==> src/rtl/btn_cmd_pkg.sv <==
// Shared definitions for the button command decoder: hold-FSM encoding and
// the production hold length (5 s at 50 MHz).
package btn_cmd_pkg;

  typedef enum logic [1:0] {
    IDLE  = 2'd0,
    COUNT = 2'd1,
    FIRED = 2'd2
  } hold_state_e;

  localparam int unsigned HOLD_CYCLES_DEFAULT = 250_000_000;

endpackage

==> src/rtl/hold_detector.sv <==
// Long-press detector: emits one registered fire pulse once the synchronized
// level has been high for HOLD_CYCLES consecutive cycles; re-arms on release.
module hold_detector
  import btn_cmd_pkg::*;
#(
  parameter int unsigned HOLD_CYCLES = HOLD_CYCLES_DEFAULT
) (
  input  logic clk,
  input  logic rst_n,
  input  logic level,
  output logic fire
);

  localparam int unsigned     CW        = $clog2(HOLD_CYCLES + 1);
  localparam logic [CW-1:0]   HOLD_CNT  = CW'(HOLD_CYCLES);
  localparam logic [CW-1:0]   HOLD_LAST = CW'(HOLD_CYCLES - 1);

  hold_state_e   state_q;
  logic [CW-1:0] cnt_q;
  logic          fire_q;

  // Counter saturates at HOLD_CYCLES on entry to FIRED, so it never wraps.
  always_ff @(posedge clk or negedge rst_n) begin
    if (!rst_n) begin
      state_q <= IDLE;
      cnt_q   <= '0;
      fire_q  <= 1'b0;
    end else begin
      fire_q <= 1'b0;
      case (state_q)
        IDLE: begin
          if (level) begin
            if (HOLD_CYCLES <= 1) begin
              state_q <= FIRED;
              cnt_q   <= HOLD_CNT;
              fire_q  <= 1'b1;
            end else begin
              state_q <= COUNT;
              cnt_q   <= CW'(1);
            end
          end
        end
        COUNT: begin
          if (!level) begin
            state_q <= IDLE;
            cnt_q   <= '0;
          end else if (cnt_q == HOLD_LAST) begin
            state_q <= FIRED;
            cnt_q   <= HOLD_CNT;
            fire_q  <= 1'b1;
          end else begin
            cnt_q <= cnt_q + 1'b1;
          end
        end
        FIRED: begin
          if (!level) begin
            state_q <= IDLE;
            cnt_q   <= '0;
          end
        end
        default: begin
          state_q <= IDLE;
          cnt_q   <= '0;
        end
      endcase
    end
  end

  assign fire = fire_q;

endmodule

==> src/rtl/btn_cmd_decoder.sv <==
// Four-button front end: synchronizes the buttons, turns salud/hambre presses
// into single-cycle commands and reset/test long presses into reset/test-mode.
module btn_cmd_decoder
  import btn_cmd_pkg::*;
#(
  parameter int unsigned HOLD_CYCLES = HOLD_CYCLES_DEFAULT
) (
  input  logic clk,
  input  logic rst_n,
  input  logic btn_salud,
  input  logic btn_hambre,
  input  logic btn_reset,
  input  logic btn_test,
  output logic cmd_heal,
  output logic cmd_feed,
  output logic cmd_reset,
  output logic test_step,
  output logic test_mode
);

  // Bit order: {test, reset, hambre, salud}
  logic [3:0] sync1_q, sync2_q;
  logic [1:0] prev_q;
  logic       reset_fire, test_fire;
  logic       heal_edge, feed_edge;
  logic       cmd_heal_q, cmd_feed_q, cmd_reset_q, test_step_q, test_mode_q;
  logic       cmd_heal_d, cmd_feed_d, cmd_reset_d, test_step_d, test_mode_d;

  hold_detector #(.HOLD_CYCLES(HOLD_CYCLES)) u_hold_reset (
    .clk   (clk),
    .rst_n (rst_n),
    .level (sync2_q[2]),
    .fire  (reset_fire)
  );

  hold_detector #(.HOLD_CYCLES(HOLD_CYCLES)) u_hold_test (
    .clk   (clk),
    .rst_n (rst_n),
    .level (sync2_q[3]),
    .fire  (test_fire)
  );

  // Salud routing uses test_mode_q, i.e. the value before any same-cycle toggle.
  always_comb begin
    heal_edge   = sync2_q[0] & ~prev_q[0];
    feed_edge   = sync2_q[1] & ~prev_q[1];
    cmd_heal_d  = heal_edge & ~test_mode_q;
    test_step_d = heal_edge & test_mode_q;
    cmd_feed_d  = feed_edge;
    cmd_reset_d = reset_fire;
    test_mode_d = test_mode_q;
    if (reset_fire) begin
      test_mode_d = 1'b0;
    end else if (test_fire) begin
      test_mode_d = ~test_mode_q;
    end
  end

  always_ff @(posedge clk or negedge rst_n) begin
    if (!rst_n) begin
      sync1_q     <= '0;
      sync2_q     <= '0;
      prev_q      <= '0;
      cmd_heal_q  <= 1'b0;
      cmd_feed_q  <= 1'b0;
      cmd_reset_q <= 1'b0;
      test_step_q <= 1'b0;
      test_mode_q <= 1'b0;
    end else begin
      sync1_q     <= {btn_test, btn_reset, btn_hambre, btn_salud};
      sync2_q     <= sync1_q;
      prev_q      <= sync2_q[1:0];
      cmd_heal_q  <= cmd_heal_d;
      cmd_feed_q  <= cmd_feed_d;
      cmd_reset_q <= cmd_reset_d;
      test_step_q <= test_step_d;
      test_mode_q <= test_mode_d;
    end
  end

  assign cmd_heal  = cmd_heal_q;
  assign cmd_feed  = cmd_feed_q;
  assign cmd_reset = cmd_reset_q;
  assign test_step = test_step_q;
  assign test_mode = test_mode_q;

endmodule
==> config.mk <==
export PLATFORM = ihp-sg13g2
export DESIGN_NAME = btn_cmd_decoder
export DESIGN_NICKNAME = d
export VERILOG_FILES = /design/src/rtl/btn_cmd_pkg.sv /design/src/rtl/hold_detector.sv /design/src/rtl/btn_cmd_decoder.sv
export SDC_FILE = /design/constraint.sdc
export NUM_CORES = 1
export LEC_CHECK = 0
export BUFFER_PORTS_ARGS = -buffer_cell sg13g2_buf_2
export CELL_PAD_IN_SITES_DETAIL_PLACEMENT = 1
export CELL_PAD_IN_SITES_GLOBAL_PLACEMENT = 2
export CORE_MARGIN = 18
export CORE_UTILIZATION = 45
export DETAILED_ROUTE_END_ITERATION = 10
export PLACE_DENSITY_LB_ADDON = 0.1
export SKIP_CTS_REPAIR_TIMING = 1
export SYNTH_ARGS = -nofsm -noshare
export SYNTH_HDL_FRONTEND = slang
export SYNTH_HIERARCHICAL = 1
export SYNTH_SLANG_ARGS = --single-unit
==> constraint.sdc <==
create_clock -name clk -period 3.15 [get_ports clk]
set_input_delay 0.7875 -clock clk [delete_from_list [all_inputs] [get_ports clk]]
set_output_delay 0.7875 -clock clk [all_outputs]
set_load 0.005 [all_outputs]
==> ihp-sg13g2_excerpts/config.mk <==
# Excerpt of ihp-sg13g2/config.mk
# The design's config.mk overrides what is set with ?=.
export DONT_USE_CELLS += \
sg13g2_lgcp_1 \
sg13g2_sighold \
sg13g2_slgcp_1 \
sg13g2_dfrbp_2
export CORE_MARGIN ?= 17.5
export PLACE_DENSITY ?= 0.65
export MIN_ROUTING_LAYER    ?= Metal2
export MAX_ROUTING_LAYER    ?= Metal5
==> ihp-sg13g2_excerpts/tech.lef <==
# Excerpt of ihp-sg13g2/lef/sg13g2_tech.lef
LAYER Metal2
  TYPE ROUTING ;
  DIRECTION VERTICAL ;
  PITCH 0.48 ;
  WIDTH 0.20 ;
END Metal2
LAYER Metal3
  TYPE ROUTING ;
  DIRECTION HORIZONTAL ;
  PITCH 0.42 ;
  WIDTH 0.20 ;
END Metal3
LAYER Metal4
  TYPE ROUTING ;
  DIRECTION VERTICAL ;
  PITCH 0.48 ;
  WIDTH 0.20 ;
END Metal4
LAYER Metal5
  TYPE ROUTING ;
  DIRECTION HORIZONTAL ;
  PITCH 0.42 ;
  WIDTH 0.20 ;
END Metal5
# Excerpt of ihp-sg13g2/lef/sg13g2_stdcell.lef
SITE CoreSite
  CLASS CORE ;
  SIZE 0.48 BY 3.78 ;
END CoreSite
==> ihp-sg13g2_excerpts/setRC.tcl <==
# Excerpt of ihp-sg13g2/setRC.tcl
# Resistance in kohm and capacitance in pF, per um of wire. Final timing uses extracted values instead.
set_layer_rc -layer Metal2 -resistance 2.53519E-03 -capacitance 1.69121E-04
set_layer_rc -layer Metal3 -resistance 1.54329E-03 -capacitance 1.82832E-04
set_layer_rc -layer Metal4 -resistance 6.31424E-04 -capacitance 1.66454E-04
set_layer_rc -layer Metal5 -resistance 6.84051E-04 -capacitance 8.57431E-05
set_wire_rc -signal -resistance 2.07259E-03 -capacitance 1.73072E-04
set_wire_rc -clock -resistance 2.48603E-03 -capacitance 1.44812E-04
==> ihp-sg13g2_excerpts/cells.lib <==
/* Excerpt of the cell library that the flow read, with its values unchanged. It holds, for a
   selection of cell families, the type with the most total area after synthesis of run 1. It also
   covers part of the worst setup path after layout of run 1. Delay tables are given for some arcs
   of that path. The other tables are samples, cut to their first index points. Other cells,
   attributes and tables are omitted. */
/* ihp-sg13g2/lib/sg13g2_stdcell_typ_1p20V_25C.lib */
library (sg13g2_stdcell_typ_1p20V_25C) {
  delay_model : table_lookup;
  capacitive_load_unit (1,pf);
  leakage_power_unit : "1pW";
  time_unit : "1ns";
  voltage_unit : "1V";
  input_threshold_pct_fall : 50;
  input_threshold_pct_rise : 50;
  nom_temperature : 25;
  nom_voltage : 1.2;
  output_threshold_pct_fall : 50;
  output_threshold_pct_rise : 50;
  slew_lower_threshold_pct_fall : 20;
  slew_lower_threshold_pct_rise : 20;
  slew_upper_threshold_pct_fall : 80;
  slew_upper_threshold_pct_rise : 80;
  operating_conditions (sg13g2_stdcell_typ_1p20V_25C) {
    process : 1;
    temperature : 25;
    voltage : 1.2;
  }
  power_lut_template (POWER_7x7ds1) {
    variable_1 : input_transition_time;
    variable_2 : total_output_net_capacitance;
  }
  lu_table_template (TIMING_DELAY_7x7ds1) {
    variable_1 : input_net_transition;
    variable_2 : total_output_net_capacitance;
  }
  power_lut_template (passive_POWER_7x1ds1) {
    variable_1 : input_transition_time;
  }
  cell (sg13g2_a21oi_1) {
    area : 9.072;
    cell_leakage_power : 114.477;
    pin (Y) {
      direction : "output";
      function : "!((A1*A2)+B1)";
      max_capacitance : 0.3;
    }
    pin (A1) {
      direction : "input";
      capacitance : 0.00301392;
      rise_capacitance : 0.00298592;
      fall_capacitance : 0.00304192;
    }
    pin (A2) {
      direction : "input";
      capacitance : 0.00304949;
      rise_capacitance : 0.00309582;
      fall_capacitance : 0.00300316;
    }
    pin (B1) {
      direction : "input";
      capacitance : 0.00287829;
      rise_capacitance : 0.0029488;
      fall_capacitance : 0.00280779;
    }
  }
  cell (sg13g2_buf_1) {
    area : 7.2576;
    pin (X) {
      direction : "output";
      function : "A";
      max_capacitance : 0.3;
      timing () {
        related_pin : "A";
        timing_sense : positive_unate;
        timing_type : combinational;
        cell_rise (TIMING_DELAY_7x7ds1) {
          index_1 ("0.0186, 0.0966, 0.174, 0.3294, 0.6408, 1.263, 2.5074");
          index_2 ("0.001, 0.0234, 0.039, 0.0648, 0.108, 0.18, 0.3");
          values ( \
            "0.0497009, 0.115315, 0.158891, 0.230819, 0.350969, 0.551218, 0.884669", \
            "0.0829743, 0.149228, 0.192875, 0.26469, 0.385024, 0.585176, 0.91895", \
            "0.103788, 0.170779, 0.214343, 0.286279, 0.406452, 0.606907, 0.940268", \
            "0.132908, 0.202704, 0.246186, 0.317797, 0.437829, 0.63809, 0.971759", \
            "0.172056, 0.249008, 0.292117, 0.363637, 0.483223, 0.683356, 1.01661", \
            "0.224761, 0.315172, 0.358203, 0.429152, 0.5489, 0.747993, 1.08054", \
            "0.295565, 0.406667, 0.45348, 0.525325, 0.64542, 0.845755, 1.1786" \
          );
        }
      }
    }
    pin (A) {
      direction : "input";
      capacitance : 0.00226339;
      rise_capacitance : 0.00229273;
      fall_capacitance : 0.00223405;
    }
  }
  cell (sg13g2_dfrbpq_1) {
    area : 48.9888;
    cell_leakage_power : 510.516;
    pin (Q) {
      direction : "output";
      function : "IQ";
      max_capacitance : 0.3;
      timing () {
        related_pin : "CLK";
        timing_sense : non_unate;
        timing_type : rising_edge;
        cell_rise (TIMING_DELAY_7x7ds1) {
          index_1 ("0.0186, 0.0966, 0.174, 0.3294, 0.6408, 1.263, 2.5074");
          index_2 ("0.001, 0.0234, 0.039, 0.0648, 0.108, 0.18, 0.3");
          values ( \
            "0.156312, 0.221556, 0.264872, 0.336742, 0.456284, 0.655461, 0.98727", \
            "0.193883, 0.259702, 0.303134, 0.374646, 0.494267, 0.693571, 1.02603", \
            "0.219552, 0.28525, 0.328671, 0.400172, 0.519756, 0.718981, 1.05283", \
            "0.258003, 0.323679, 0.367198, 0.438686, 0.558207, 0.75734, 1.0894", \
            "0.313349, 0.378983, 0.422406, 0.494019, 0.613563, 0.812697, 1.14462", \
            "0.389671, 0.455303, 0.498808, 0.570266, 0.689911, 0.889149, 1.22102", \
            "0.492522, 0.55849, 0.601935, 0.673454, 0.793027, 0.992345, 1.32417" \
          );
        }
      }
    }
    pin (CLK) {
      direction : "input";
      capacitance : 0.00276968;
      rise_capacitance : 0.00296935;
      fall_capacitance : 0.00253673;
      internal_power () {
        rise_power (passive_POWER_7x1ds1) {
          index_1 ("0.0186, 0.0966");
          values ( \
            "0.0110468, 0.0106605" \
          );
        }
      }
    }
    pin (D) {
      direction : "input";
      capacitance : 0.00141962;
      rise_capacitance : 0.00140953;
      fall_capacitance : 0.00142972;
    }
    pin (RESET_B) {
      direction : "input";
      capacitance : 0.00508666;
      rise_capacitance : 0.00509659;
      fall_capacitance : 0.00507838;
    }
    ff (IQ,IQN) {
      clear : "RESET_B'";
      clocked_on : "CLK";
      next_state : "D";
    }
  }
  cell (sg13g2_nand2_1) {
    area : 7.2576;
    cell_leakage_power : 81.2456;
    pin (Y) {
      direction : "output";
      function : "!(A*B)";
      max_capacitance : 0.3;
    }
    pin (A) {
      direction : "input";
      capacitance : 0.00288593;
      rise_capacitance : 0.00292764;
      fall_capacitance : 0.00284422;
    }
    pin (B) {
      direction : "input";
      capacitance : 0.00297812;
      rise_capacitance : 0.00309603;
      fall_capacitance : 0.0028602;
    }
  }
  cell (sg13g2_nor3_2) {
    area : 16.3296;
    pin (Y) {
      direction : "output";
      function : "!(A+B+C)";
      max_capacitance : 0.6;
      timing () {
        related_pin : "B";
        timing_sense : negative_unate;
        timing_type : combinational;
        cell_rise (TIMING_DELAY_7x7ds1) {
          index_1 ("0.0186, 0.0966, 0.174, 0.3294, 0.6408, 1.263, 2.5074");
          index_2 ("0.001, 0.0468, 0.078, 0.1296, 0.216, 0.36, 0.6");
          values ( \
            "0.0646975, 0.269395, 0.406645, 0.633352, 1.01275, 1.64505, 2.69874", \
            "0.0892436, 0.298488, 0.43628, 0.663492, 1.04352, 1.67575, 2.72967", \
            "0.103805, 0.324675, 0.46273, 0.689967, 1.07028, 1.70316, 2.75697", \
            "0.121817, 0.374676, 0.516109, 0.744561, 1.12484, 1.75806, 2.81241", \
            "0.144463, 0.459076, 0.61494, 0.853322, 1.23753, 1.87139, 2.92623", \
            "0.178861, 0.584793, 0.771326, 1.04058, 1.44919, 2.09473, 3.1501", \
            "0.233236, 0.762208, 1.00207, 1.33103, 1.8054, 2.50736, 3.5984" \
          );
        }
      }
    }
    pin (A) {
      direction : "input";
      capacitance : 0.00575969;
      rise_capacitance : 0.00569391;
      fall_capacitance : 0.00582547;
    }
    pin (B) {
      direction : "input";
      capacitance : 0.0057518;
      rise_capacitance : 0.00575015;
      fall_capacitance : 0.00575344;
    }
    pin (C) {
      direction : "input";
      capacitance : 0.00557185;
      rise_capacitance : 0.00574315;
      fall_capacitance : 0.00540054;
    }
  }
  cell (sg13g2_o21ai_1) {
    area : 9.072;
    cell_leakage_power : 126.64;
    pin (Y) {
      direction : "output";
      function : "!((A1+A2)*B1)";
      max_capacitance : 0.3;
      internal_power () {
        related_pin : "B1";
        rise_power (POWER_7x7ds1) {
          index_1 ("0.0186, 0.0966");
          index_2 ("0.001, 0.0234");
          values ( \
            "0.00172614, 0.00224959", \
            "0.00156982, 0.00200902" \
          );
        }
      }
    }
    pin (A1) {
      direction : "input";
      capacitance : 0.00337155;
      rise_capacitance : 0.00346418;
      fall_capacitance : 0.00327892;
    }
    pin (A2) {
      direction : "input";
      capacitance : 0.0033406;
      rise_capacitance : 0.00352754;
      fall_capacitance : 0.00315366;
    }
    pin (B1) {
      direction : "input";
      capacitance : 0.00320963;
      rise_capacitance : 0.00329962;
      fall_capacitance : 0.00311964;
    }
  }
}
# == Cells and area after synthesis of run 1, for the excerpt's cell types ==
# synth_cell_usage
cell,count,area_um2
dfrbpq_1,77,3772.1
o21ai_1,62,562.5
a21oi_1,36,326.6
nand2_1,36,261.3
buf_1,16,116.1
nor3_2,2,32.7
other types (21),225,2269.7
total,454,7340.9

# == Slew, load and delay along the final worst setup path of run 1 ==
# With extracted wires. A load is pins plus wire; the timer also models wire resistance, so a delay can differ from the table's value at that load.
# layout_path_start
kind,register to register
launch_clock_arrival_ns,0.3330
# layout_arcs
cell,arc,edges,input_wire_delay_ns,in_slew_ns,fanout,load_cap_pF,arc_delay_ns,out_arrival_ns
dfrbpq_1,CLK->Q,rise->rise,0.0000,0.0316,5,0.0225,0.2252,0.5583
nand4_1,D->Y,rise->fall,0.0002,0.0982,4,0.0302,0.3440,0.9024
nor3_2,B->Y,fall->rise,0.0005,0.3523,6,0.0259,0.2630,1.1660
buf_1,A->X,rise->rise,0.0001,0.2226,6,0.0275,0.1918,1.3579
nand4_1,C->Y,rise->fall,0.0005,0.1189,3,0.0172,0.2437,1.6021
mux2_1,A0->X,fall->fall,0.0004,0.2211,1,0.0048,0.1768,1.7794
nor2_1,B->Y,fall->rise,0.0000,0.0461,1,0.0034,0.0580,1.8374
# layout_capture
t_arrival_ns,1.8375
t_required_ns,3.3621
path_slack_ns,1.5246

==> results.ini, run 1 <==
[setup_path]
reg2regPathDepth = 6
rr_startpoint = u_hold_reset/cnt_q[3]
worst_ep_arrival_time_ns = 1.84
worst_setup_path_end_kind = flop
path_class = flop to flop
cp-start-kind = flop
r2r_end = u_hold_reset/state_q[1]
required_ns = 3.36
reg2reg_slack_ns = 1.52
cp_max_fo = 6

[die]
die_h_um = 164
boundaryPins = 11
coreArea_um2 = 15900
rows = 33
die_w_um = 164
fp.dieArea_um2 = 26800
initial_core_util_pct = 46.3
n_tap_cell = 0

[placed_design]
portBuffers = 10
dpl_worst_slack_ns = 1.40
dp_hpwl_mm = 10.0
place.gp.congestion = 0.454

[detailed_routing]
first_pass_iters = 4
vias = 3412
wl_per_cell_um = 27.6
ant_nets = 0
post_drt_via_cell_ratio = 6.87
drtIter0Drc = 143
wl_mm = 13.7
drt-metal2-wl_mm = 7.40
drc = 0
metal4_length_um = 152
metal3_length_mm = 6.19

[sta]
relSlewSlack_pct = 84.3
final.setup_skew_ns = 0.00669
finalCriticalPeriod_ns = 1.63
min_period_over_period_pct = 51.6
clock.fmax_mhz = 615
report.final.setup_viol = 0
fin_ws_ns = 1.52
finalHoldViolCount = 0
setup_tns_ns = 0
worstMarginPinSlew_ns = 0.392
final_max_slew_viol_count = 0
rsz0062_at_grt = no
drv_fanout = 1

[power_and_ir_drop]
cellLeakagePower_nw = 484
p_comb_share_pct = 3.1
p_int_mw = 1.73
swShare_pct = 15.5
p_seq_share_pct = 65.2
p_clk_share_pct = 31.7
switchingPower_uw = 317
power_density_nw_per_um2 = 259
vdd_drop_max_mv = 1.80

[synthesis]
synth_seq_cells = 77
netlist_top_cells_count = 77 x dfrbpq_1, 62 x o21ai_1, 36 x a21oi_1, 36 x nand2_1
synth_area_leader_cell = dfrbpq_1
synth_area_leaders = dfrbpq_1 51%, o21ai_1 7.7%, a21oi_1 4.4%
synthDistinctLibCells = 27
seq_area_frac_synth_pct = 51.4
synthCells = 454
syn-num-nets = 460
syn_avg_cell_area_um2 = 16.2
synth.top_cell.area_share_pct = 51.4
yosys_most_used_dff = dfrbpq_1
synth_area_um2 = 7340
synth_most_common_cell = dfrbpq_1
yosys_warnings = 5

[clocking]
clock_latency_ns = 0.34
htree_levels = 4
clk_pin_slew_ns = 0.03
clockBufferDepth = 2
clockRootBuffer = buf_4
cts_buffers = 17
cts_sinks = 77
tritoncts = built

[worst_hold_path]
hold_path_depth = 0
holdPathEnd = sync2_q[2]
hold_start = sync1_q[2]
hp-class = flop to flop

[finish]
finalNetCount = 502
area_growth_pct = 7.98
fillers = 1080
drive_above_1_share_pct = 7.04
antennaDiodeCount = 0

[outcome]
status = finished with violations
violations = max-fanout violations

[grt]
grt_overflow = 0
grt_use_total_pct = 7.45
grt_max_degree = 17
grt_pass1_wl_mm = 22.8
grt_pass1_vias = 3596
antenna_found_initial = 0

[flow_run]
max_cap_violations = 0

critical path: stages, from the launching register on:
cell,delay [ns]
dfrbpq_1,0.23
nand4_1,0.34
nor3_2,0.26
buf_1,0.19
nand4_1,0.24
mux2_1,0.18
nor2_1,0.06
sequential cells by signal (all words and copies together), names as in the netlist:
name	count
u_hold_test/fire	1
prev_q	2
u_hold_test/cnt_q	28
cmd_feed	1
u_hold_reset/fire	1
cmd_reset	1
test_step	1
test_mode	1
u_hold_reset/cnt_q	28
u_hold_reset/state_q	2
u_hold_test/state_q	2
cmd_heal	1
sync2_q	4
sync1_q	4
how the worst max path moves through the flow:
stage	depth (start not counted)	start	to
detailed placement	4	rst_n	u_hold_test/cnt_q[10]
floorplan	5	u_hold_reset/cnt_q[3]	u_hold_reset/cnt_q[24]
global placement	4	rst_n	u_hold_reset/cnt_q[26]
CTS	6	u_hold_reset/cnt_q[3]	u_hold_reset/state_q[1]
global route	6	u_hold_reset/cnt_q[3]	u_hold_reset/state_q[1]
finish	6	u_hold_reset/cnt_q[3]	u_hold_reset/state_q[1]
metrics by stage:
step / cells / hold WS, ns / util [%] / power [mW] / area [um2]
floorplan: 454 / 0.184 / - / 1.38 / 7340
global placement: 477 / 0.185 / 47.4 / 1.41 / 7520
detailed placement: 477 / 0.186 / 47.4 / 1.42 / 7520
CTS: 497 / 0.196 / 50.0 / 2.07 / 7930
global route: 497 / 0.197 / 50.0 / 2.11 / 7930
finish: 497 / 0.194 / 50.0 / 2.05 / 7930
cell usage in the layout, fill, tap and decap left out, types with 9 or more instances in the layout:
cell      instances
a21o_1           12
a21oi_1          36
and2_1           24
and3_1           10
and4_1           10
buf_1            33
buf_2            10
buf_8            16
dfrbpq_1         77
inv_1            29
mux2_1           10
nand2_1          36
nand2b_1         12
nand3_1          26
nand4_1          18
nor2_1           21
nor2b_1           9
nor3_1           14
nor4_1           10
o21ai_1          62
power by group through the flow:
stage          Clock (mW)  Sequential (mW)  Combinational [mW]
5_1_grt             0.703             1.34              0.0724
2_1_floorplan           0             1.35              0.0321
4_1_cts             0.665             1.34              0.0652
3_3_place_gp            0             1.35              0.0623
3_5_place_dp            0             1.35              0.0646
6_report            0.651             1.34              0.0635
metal layers:
metal | up-vias | GRT usage (%) | share of wire, %
Metal2 | 1607 | 18.7 | 54
Metal4 | 0 | 0 | 1.1
Metal3 | 43 | 11.8 | 45
Metal1 | 1762 | - | -
Metal5 | - | 0 | 0
cells by family (layout without fill, tap and decap cells):
family                    count (synthesis)  in the layout  synth area share (%)
DFF                                      77             77                  51.4
buffers and inverters                    46             89                  4.00
muxes                                    10             10                  2.47
xor gates and xnor gates                  1              1                 0.198
and+or+nand+nor                         206            206                  27.2
AOI/OAI and AO/OA                       114            114                  14.8
final cells by class:
class	instances	area [um2]	share of cell area (%)
flip-flops and latches	77	3770	47.6
repair buffers	43	330	4.17
inverters	26	142	1.79
multi-input cells	331	3270	41.3
clock inverters	3	16.3	0.206
clock buffers	17	392	4.94
Note: power is estimated with default switching activity, not from simulation.
==> inputs of run 2 (changes only) <==
--- a/config.mk
+++ b/config.mk
@@ -5,11 +5,12 @@
 export SDC_FILE = /design/constraint.sdc
 export NUM_CORES = 1
 export LEC_CHECK = 0
+export ABC_AREA = 1
 export BUFFER_PORTS_ARGS = -buffer_cell sg13g2_buf_2
 export CELL_PAD_IN_SITES_DETAIL_PLACEMENT = 1
 export CELL_PAD_IN_SITES_GLOBAL_PLACEMENT = 2
 export CORE_MARGIN = 18
-export CORE_UTILIZATION = 45
+export CORE_UTILIZATION = 37
 export DETAILED_ROUTE_END_ITERATION = 10
 export PLACE_DENSITY_LB_ADDON = 0.1
 export SKIP_CTS_REPAIR_TIMING = 1
==> constraint.sdc (replaced) <==
create_clock -name clk -period 1.48 [get_ports clk]
set_input_delay 0.37 -clock clk [delete_from_list [all_inputs] [get_ports clk]]
set_output_delay 0.37 -clock clk [all_outputs]
set_load 0.005 [all_outputs]
==> run 2 against run 1 <==
Compared with the run above: the flow still finishes with violations (max-fanout violations); largest power group unchanged; routed wire length fell by 13%; clock skew up 0.00093 ns; core utilization decreased by 6.3 points; clock-buffer cell count is the same; register-to-register slack worse by 1.5 ns; highest routed layer is now Metal5; via count decreased by 9.9%; sequential power increased by 110%; critical path depth grew 3; non-clock buffer count grew 40; combinational power increased by 120%; clock power is 110% higher.
==> results.ini, run 2 <==
[outcome]
status = finished with violations
violations = max-fanout violations

[placed_design]
portBuffers = 10  ; unchanged
dp_cells = 460  ; -3.6%
dp_hpwl_mm = 8.62  ; -14%
dpl_cell_area_um2 = 6960  ; -7.4%
place.gp.congestion = 0.453  ; -0.20%

[die]
coreArea_um2 = 17700  ; +11%
die_w_um = 170  ; +3.7%
boundaryPins = 11  ; unchanged
initial_core_util_pct = 37.5  ; -8.7 points
n_tap_cell = 0  ; unchanged
fp.dieArea_um2 = 28800  ; +7.6%
rows = 35  ; +6.1%
die_h_um = 170  ; +3.7%

[sta]
clock.fmax_mhz = 689  ; +12%
relSlewSlack_pct = 87.8  ; +3.5 points
drv_fanout = 1  ; unchanged
rsz0062_at_grt = yes
setup_tns_ns = 0  ; unchanged
whs_ns = 0.122  ; -0.0714 ns
final_max_slew_viol_count = 0  ; unchanged
finalHoldViolCount = 0  ; unchanged
final.setup_skew_ns = 0.00762  ; +0.000929 ns
min_period_over_period_pct = 98.1  ; +46 points
finalCriticalPeriod_ns = 1.45  ; -0.174 ns
report.final.setup_viol = 0  ; unchanged
worstMarginPinSlew_ns = 0.305  ; -0.0875 ns

[detailed_routing]
drc = 0  ; unchanged
first_pass_iters = 4  ; unchanged
wl_mm = 12.0  ; -13%
drtIter0Drc = 162  ; +13%
ant_nets = 0  ; unchanged
wl_per_cell_um = 23.2  ; -16%
post_drt_via_cell_ratio = 5.96  ; -13%
vias = 3073  ; -9.9%

[grt]
grt_use_total_pct = 5.65  ; -1.8 points
grt_overflow = 0  ; unchanged
grt_pass1_vias = 3099  ; -14%
grt_max_degree = 17  ; unchanged
grt_use_metal4_pct = 0  ; unchanged
grt-busiest-layer = Metal2
antenna_found_initial = 0  ; unchanged
grt_pass1_wl_mm = 18.7  ; -18%
gr-usage-metal3_pct = 7.91  ; -3.9 points
grt_use_metal2_pct = 15.6  ; -3.1 points

[synthesis]
synthCells = 419  ; -7.7%
netlist_top_cells_count = 77 x dfrbpq_1, 64 x nor2_1, 63 x inv_1, 43 x nor3_1, 36 x nand2_1
seq_area_frac_synth_pct = 56.9  ; +5.5 points
synth_area_leader_cell = dfrbpq_1
yosys_warnings = 5  ; unchanged
synth_area_leaders = dfrbpq_1 57%, nor2_1 7.0%, nor3_1 5.9%
yosys_most_used_dff = dfrbpq_1
synth.top_cell.area_share_pct = 56.9  ; +5.5 points
synth_seq_cells = 77  ; unchanged
synth_most_common_cell = dfrbpq_1
syn_avg_cell_area_um2 = 15.8  ; -2.2%
synth_area_um2 = 6630  ; -9.7%
synthDistinctLibCells = 24  ; -11%
syn-num-nets = 425  ; -7.6%

[finish]
finalNetCount = 521  ; +3.8%
largestRegisters = u_hold_reset/cnt_q x28, u_hold_test/cnt_q x28
antennaDiodeCount = 0  ; unchanged
final_common_cell = dfrbpq_1
drive_above_1_share_pct = 17.6  ; +11 points
fillers = 1244  ; +15%
layout.cells.non_filler = 516  ; +3.8%
area_growth_pct = 16.4
final_area_um2 = 7710  ; -2.7%
layout_common_cells = 68 x dfrbpq_1, 65 x inv_1, 61 x buf_1

[power_and_ir_drop]
vdd_drop_max_mv = 6.06  ; +240%
cellLeakagePower_nw = 606  ; +25%
p_total_mw = 4.38  ; +110%
power_density_nw_per_um2 = 568  ; +120%

[setup_path]
worst_setup_path_end_kind = flop
cp_max_fo = 6  ; unchanged
cp-startpoint = u_hold_test/cnt_q[11]
path_class = flop to flop
rr_startpoint = u_hold_test/cnt_q[11]
worst_ep_arrival_time_ns = 1.66  ; -0.18 ns
cp-start-kind = flop
required_ns = 1.69  ; -1.67 ns

[worst_hold_path]
hp-class = input port to flop
hold_start = btn_reset

[flow_run]
max_cap_violations = 0  ; unchanged

[clocking]
clock_latency_ns = 0.33  ; about the same
cts_sinks = 77  ; unchanged
clockBufferDepth = 2  ; unchanged
cts_buffers = 17  ; unchanged
htree_levels = 4  ; unchanged
tritoncts = built
clockRootBuffer = buf_4
clk_pin_slew_ns = 0.03  ; about the same

[run 2: cell count changes after synthesis, moves of 10 or more]
cell      before  now
a21o_1        12    2
a21oi_1       36   16
and2_1        24    4
buf_1         16    0
inv_1         26   63
mux2_1        10    0
nand2b_1      12    2
nor2_1        21   64
nor3_1        14   43
o21ai_1       62   12
[run 2: worst paths after layout]
check                      slack (ns)  cells after the start                endpoint
hold / removal                   0.12                      1              sync1_q[2]
setup / recovery                 0.03                      9   u_hold_test/cnt_q[27]
setup reg to reg                 0.03                      9   u_hold_test/cnt_q[27]
max in group asynchronous        0.81                      3  u_hold_reset/cnt_q[24]
min in group asynchronous        0.25                      1              sync1_q[3]
hold reg to reg                  0.19                      0              sync2_q[0]
[run 2: routing by layer]
layer / wire length (um) / part of all wire [%] / vias up
Metal1: - / - / 1632
Metal2: 7260 / 61 / 1402
Metal3: 4520 / 38 / 37
Metal4: 190 / 1.6 / 2
Metal5: 16 / 0.13 / -
[run 2: metrics by stage]
step	util (%)	worst slack, ns
after floorplan	-	0.270
after global placement	39.4	0.0551
after detailed placement	39.4	0.0237
after CTS	41.7	0.00835
after global routing	43.7	-0.0897
final	43.7	0.0286
[run 2: logic make-up after synthesis]
family | Yosys count | synth area share [%]
AND/OR/NAND/NOR | 239 | 32.2
flip-flops | 77 | 56.9
buffers and inverters | 71 | 6.21
AO/OA/AOI/OAI | 32 | 4.65
[run 2: final cells by class]
cell class,instances,area [um2],share of cell area [%]
repair buffers,83,653,8.47
clock inverters,3,16.3,0.212
flip-flops and latches,77,3790,49.1
inverters,65,359,4.66
multi-input cells,271,2510,32.5
clock buffers,17,392,5.08
[run 2: worst max-delay path, cell delays in order, from the launching register on]
cell and delay, ns:
dfrbpq_1 0.23, nand4_1 0.20, nor3_2 0.16, nand3_1 0.19
nor2b_2 0.10, nand3_1 0.13, nand2b_2 0.16, nor2_2 0.06
nor2_1 0.04, nor2_1 0.05
[run 2: report_power, final]
part / switching, mW / internal (mW)
sequential: 0.0100 / 2.84
combinational: 0.0955 / 0.0455
clock: 0.563 / 0.820
